==> src/rtl/btn_deb_ev.sv <==
// Multi-channel push-button conditioner: 2-FF sync, polarity normalise,
// stable-count debounce, press/release one-shots and long-press detection.
module btn_deb_ev #(
  parameter int BTN_WIDTH   = 8,
  parameter int CLK_FREQ_HZ = 12_000_000,
  parameter int DEB_MS      = 20,
  parameter int LONG_MS     = 1000,
  parameter int ACTIVE_LOW  = 1
) (
  input  logic                 clk,
  input  logic                 rst_n,
  input  logic [BTN_WIDTH-1:0] btn_in,
  output logic [BTN_WIDTH-1:0] btn_level,
  output logic [BTN_WIDTH-1:0] btn_press,
  output logic [BTN_WIDTH-1:0] btn_release,
  output logic [BTN_WIDTH-1:0] btn_long,
  output logic [BTN_WIDTH-1:0] btn_hold
);

  localparam int DEB_CYC  = CLK_FREQ_HZ / 1000 * DEB_MS;
  localparam int LONG_CYC = CLK_FREQ_HZ / 1000 * LONG_MS;
  localparam int DEB_W    = $clog2(DEB_CYC);
  localparam int HOLD_W   = (LONG_CYC > 1) ? $clog2(LONG_CYC) : 1;

  localparam logic [DEB_W-1:0]  DEB_LAST  = DEB_W'(DEB_CYC - 1);
  localparam logic [HOLD_W-1:0] HOLD_LAST = HOLD_W'((LONG_CYC > 0) ? (LONG_CYC - 1) : 0);
  localparam logic              IDLE_LVL  = (ACTIVE_LOW != 0);

  logic [BTN_WIDTH-1:0] r_s1;
  logic [BTN_WIDTH-1:0] r_s2;
  logic [BTN_WIDTH-1:0] w_raw;

  // Synchroniser resets to the idle pin level so reset release is not seen as a press.
  always_ff @(posedge clk or negedge rst_n) begin
    if (!rst_n) begin
      r_s1 <= {BTN_WIDTH{IDLE_LVL}};
      r_s2 <= {BTN_WIDTH{IDLE_LVL}};
    end else begin
      r_s1 <= btn_in;
      r_s2 <= r_s1;
    end
  end

  assign w_raw = r_s2 ^ {BTN_WIDTH{IDLE_LVL}};

  for (genvar g = 0; g < BTN_WIDTH; g++) begin : g_ch
    logic [DEB_W-1:0] r_deb_cnt;
    logic             r_lvl;
    logic             r_prs;
    logic             r_rel;
    logic             w_commit;
    logic             w_fall;

    assign w_commit = (w_raw[g] != r_lvl) && (r_deb_cnt == DEB_LAST);
    assign w_fall   = w_commit && r_lvl;

    always_ff @(posedge clk or negedge rst_n) begin
      if (!rst_n) begin
        r_deb_cnt <= '0;
        r_lvl     <= 1'b0;
        r_prs     <= 1'b0;
        r_rel     <= 1'b0;
      end else begin
        r_prs <= w_commit && !r_lvl;
        r_rel <= w_fall;
        if (w_raw[g] == r_lvl) begin
          r_deb_cnt <= '0;
        end else if (w_commit) begin
          r_deb_cnt <= '0;
          r_lvl     <= ~r_lvl;
        end else begin
          r_deb_cnt <= r_deb_cnt + 1'b1;
        end
      end
    end

    assign btn_level[g]   = r_lvl;
    assign btn_press[g]   = r_prs;
    assign btn_release[g] = r_rel;

    if (LONG_CYC > 0) begin : g_long
      logic [HOLD_W-1:0] r_hold_cnt;
      logic              r_long_p;
      logic              r_hold_l;
      logic              w_hit;

      // A release landing on the threshold edge wins; no long pulse is emitted.
      assign w_hit = r_lvl && !w_fall && !r_hold_l && (r_hold_cnt == HOLD_LAST);

      always_ff @(posedge clk or negedge rst_n) begin
        if (!rst_n) begin
          r_hold_cnt <= '0;
          r_long_p   <= 1'b0;
          r_hold_l   <= 1'b0;
        end else begin
          r_long_p <= w_hit;
          if (w_fall) begin
            r_hold_l <= 1'b0;
          end else if (w_hit) begin
            r_hold_l <= 1'b1;
          end
          if (!r_lvl) begin
            r_hold_cnt <= '0;
          end else if (r_hold_cnt != HOLD_LAST) begin
            r_hold_cnt <= r_hold_cnt + 1'b1;
          end
        end
      end

      assign btn_long[g] = r_long_p;
      assign btn_hold[g] = r_hold_l;
    end else begin : g_nolong
      assign btn_long[g] = 1'b0;
      assign btn_hold[g] = 1'b0;
    end
  end

endmodule

==> config.mk <==
export PLATFORM = ihp-sg13g2
export DESIGN_NAME = btn_deb_ev
export DESIGN_NICKNAME = d
export VERILOG_FILES = /design/src/rtl/btn_deb_ev.sv
export SDC_FILE = /design/constraint.sdc
export NUM_CORES = 1
export LEC_CHECK = 0
export BUFFER_PORTS_ARGS = -buffer_cell sg13g2_buf_2
export CAP_MARGIN = 15
export CORE_UTILIZATION = 40
export DETAILED_ROUTE_END_ITERATION = 8
export GPL_ROUTABILITY_DRIVEN = 0
export PLACE_DENSITY = 0.56
export SYNTH_ARGS = -nofsm -noshare
export SYNTH_HDL_FRONTEND = slang
export SYNTH_SLANG_ARGS = --single-unit
==> constraint.sdc <==
create_clock -name clk -period 3.6 [get_ports clk]
set_input_delay 0.36 -clock clk [delete_from_list [all_inputs] [get_ports clk]]
set_output_delay 0.36 -clock clk [all_outputs]
set_load 0.01 [all_outputs]
==> metrics.md <==
| Metric | Value |
|---|---|
| Outcome | `completed` |
| DR WL/cell | `23.9 µm` |
| Area of the multi-input gates | `0.0138 mm²` |
| Clock sinks | `392` |
| Number of fill cells in the layout | `5,191` |
| Die height | `335 µm` |
| CTS buffer count | `58` |
| Area Growth Syn to Fin | `4.59%` |
| Worst Hold Class | `in2reg` |
| DR vias/cell | `6.32` |
| Actual transition at the worst max-transition pin | `624 ps` |
| Hold path startpoint | `btn_in[7]` |
| Clk Latency, worst-skew pair | `290 ps` |
| Seq/Total Area, Yosys | `53.5%` |
| Worst Path Max Fanout | `6` |
| Worst clock skew | `5.64 ps` |
| Hold_ws | `180 ps` |
| Synthesized flop and latch total | `392` |
| Peak VDD IR | `5.19 mV` |
| Routed vias | `12,800` |
| Grt total ovfl | `0` |
| Post-Synthesis Cell Area | `0.0359 mm²` |
| First-pass detailed-route iteration total | `5` |
| FP Rows | `78` |
| Final period utilization | `46.3%` |
| CP Class | `reg2reg` |
| Post-synthesis average cell area | `17.0 µm²` |
| Syn Inst Count | `2,107` |
| CP arrival | `1830 ps` |
| Rel. slew slack | `75.1%` |
| RR Startpoint | `g_ch[6].g_long.r_hold_cnt[0]` |
| Drt first-iter violations | `513` |
| RSZ-0062 raised after global routing | `false` |
| Die width | `335 µm` |
| Setup crit end kind | `flip-flop` |
| Routed Wire Length | `48.4 mm` |
| Synth warnings | `1` |
| Startpoint Class | `flip-flop` |
| DRC | `0` |
| Reg clk slew, reported paths | `20 ps` |
| Fraction of layout cells with a size suffix above 1 | `6.69%` |
| Die footprint | `0.112 mm²` |
| FMAX | `599 MHz` |
| Final #Nets | `2,024` |
| Cts hold-fix bufs | `0` |
| Synthesized net count | `2,117` |
| PnR worst setup slack | `1930 ps` |
| Leak Pwr | `3360 nW` |
| Total GRT Usage | `5.78%` |
| Final setup violation count | `0` |
| I/O pin cnt | `50` |
| Tap cell count | `0` |
| DP Wirelength | `34.6 mm` |
| Crit path time final | `1670 ps` |
| Max-fanout violation count | `0` |
| Initial antenna violation count | `0` |
| Fin. Hold Viols | `0` |
| CTS tree | `built` |
| Critical path origin | `g_ch[6].g_long.r_hold_cnt[0]` |
| Antenna viol nets, final | `0` |
| Clk root buf | `buf_16` |
| Setup TNS | `0 ps` |
| # diodes | `0` |
| Reg area | `0.0192 mm²` |
| Initial core utilization | `40.7%` |
| Core Region | `0.0882 mm²` |
| Max-cap viol count | `0` |
| CP Data Required Time | `3760 ps` |
| Final slew viol count | `0` |
| Vias in the first global route | `13,500` |
| Place WS | `1910 ps` |
| PortBufs | `49` |
| Setup Fix Bufs, Post-CTS | `0` |
| H-tree Lvls | `3` |
| Pwr Density | `265 mW/mm²` |
| Post-synth cell types | `32` |
| Clock tree buffer depth | `3` |
| Largest net degree at the start of global routing | `9` |
| First-pass GRT wire length | `81.9 mm` |
| Post_cts resized | `0` |
==> cells by family after synthesis <==
kind of cell / after synthesis / synth area share, %
and+or+nand+nor: 947 / 23.9
DFF: 392 / 53.5
buffers and inverters: 373 / 8.02
xor gates and xnor gates: 270 / 10.9
AOI/OAI and AO/OA: 109 / 2.87
muxes: 16 / 0.809
==> metrics by stage <==
step	total power [mW]	utilization (%)	instances	instance area, µm²
2_1_floorplan	6.03	-	2107	35900
3_3_place_gp	6.10	39.2	1954	34600
3_5_place_dp	6.11	39.2	1954	34600
4_1_cts	10.0	42.6	2019	37500
5_1_grt	10.2	42.6	2019	37500
6_report	9.96	42.6	2019	37500
==> critical path, cell delays in order, from the launching register on <==
cell and delay, ps:
dfrbpq_1 230, nand4_1 310, nor4_2 330, nand4_1 370, or3_1 230, a21oi_2 70
==> final timing paths <==
kind / end / slack (ps) / cells after the start
setup / recovery: g_ch[6].g_long.r_hold_cnt[23] / 1930 / 5
hold / removal: r_s1[7] / 180 / 2
max in group asynchronous: g_ch[5].g_long.r_hold_cnt[11] / 2270 / 6
min in group asynchronous: g_ch[0].g_long.r_hold_cnt[6] / 430 / 2
setup reg to reg: g_ch[6].g_long.r_hold_cnt[23] / 1930 / 5
hold reg to reg: r_s2[5] / 190 / 0
==> power by group <==
group / internal (mW) / total [mW] / switching (mW)
Combinational: 0.0292 / 0.113 / 0.0835
Clock: 2.62 / 3.91 / 1.28
Sequential: 5.93 / 5.94 / 0.0172
==> state kept, by name, summed over array words and instances, names as in the netlist <==
name,count
g_ch.r_prs,8
g_ch.r_lvl,8
r_s2,8
g_ch.r_rel,8
r_s1,8
g_ch.g_long.r_long_p,8
g_ch.g_long.r_hold_l,8
g_ch.g_long.r_hold_cnt,192
g_ch.r_deb_cnt,144
==> cell usage in the layout (no fill, tap or decap), drive strengths merged <==
| master | synthesis | routed |
|---|---|---|
| and4 | 30 | 30 |
| mux2 | 16 | 16 |
| buf | 312 | 224 |
| a21o | 7 | 7 |
| nor3 | 31 | 31 |
| xnor2 | 111 | 111 |
| nand3b | 6 | 6 |
| a21oi | 47 | 47 |
| nand3 | 117 | 117 |
| or2 | 13 | 13 |
| and3 | 22 | 22 |
| xor2 | 159 | 159 |
| o21ai | 55 | 55 |
| or4 | 7 | 7 |
| nand2b | 29 | 29 |
| or3 | 23 | 23 |
| nor2 | 328 | 328 |
| and2 | 55 | 55 |
| dfrbpq | 392 | 392 |
| inv | 61 | 61 |
| nor2b | 17 | 17 |
| nand4 | 102 | 102 |
| nand2 | 119 | 119 |
| nor4 | 48 | 48 |
==> synth_stat cells (all sizes together) <==
cell type	number	share of area, %
or4	7	0.28
xnor2	111	4.5
xor2	159	6.4
nor3	31	0.86
nand3	117	3.0
nand2b	29	0.73
dfrbpq	392	54
or3	23	0.81
nand3b	6	0.21
and3	22	0.78
a21oi	47	1.2
and2	55	1.4
or2	13	0.33
nand2	119	2.4
a21o	7	0.25
and4	30	1.2
o21ai	55	1.4
nor2	328	6.7
nor4	48	1.7
inv	61	0.93
mux2	16	0.81
nor2b	17	0.43
buf	312	7.1
nand4	102	3.1
==> cell type report <==
class | instances | share of cell area, %
inverter | 61 | 0.884
multi-input combinational | 1342 | 36.8
timing repair buffer | 159 | 3.32
sequential | 392 | 51.2
clock buffer | 65 | 7.85
==> metal layers <==
layer,global-route usage [%],vias up,wire length (µm)
Metal1,-,6924,-
Metal2,14.4,5728,27200
Metal3,9.22,100,20700
Metal4,0,0,498
Metal5,0,-,0
No activity file was read; power rests on OpenSTA's default activity.
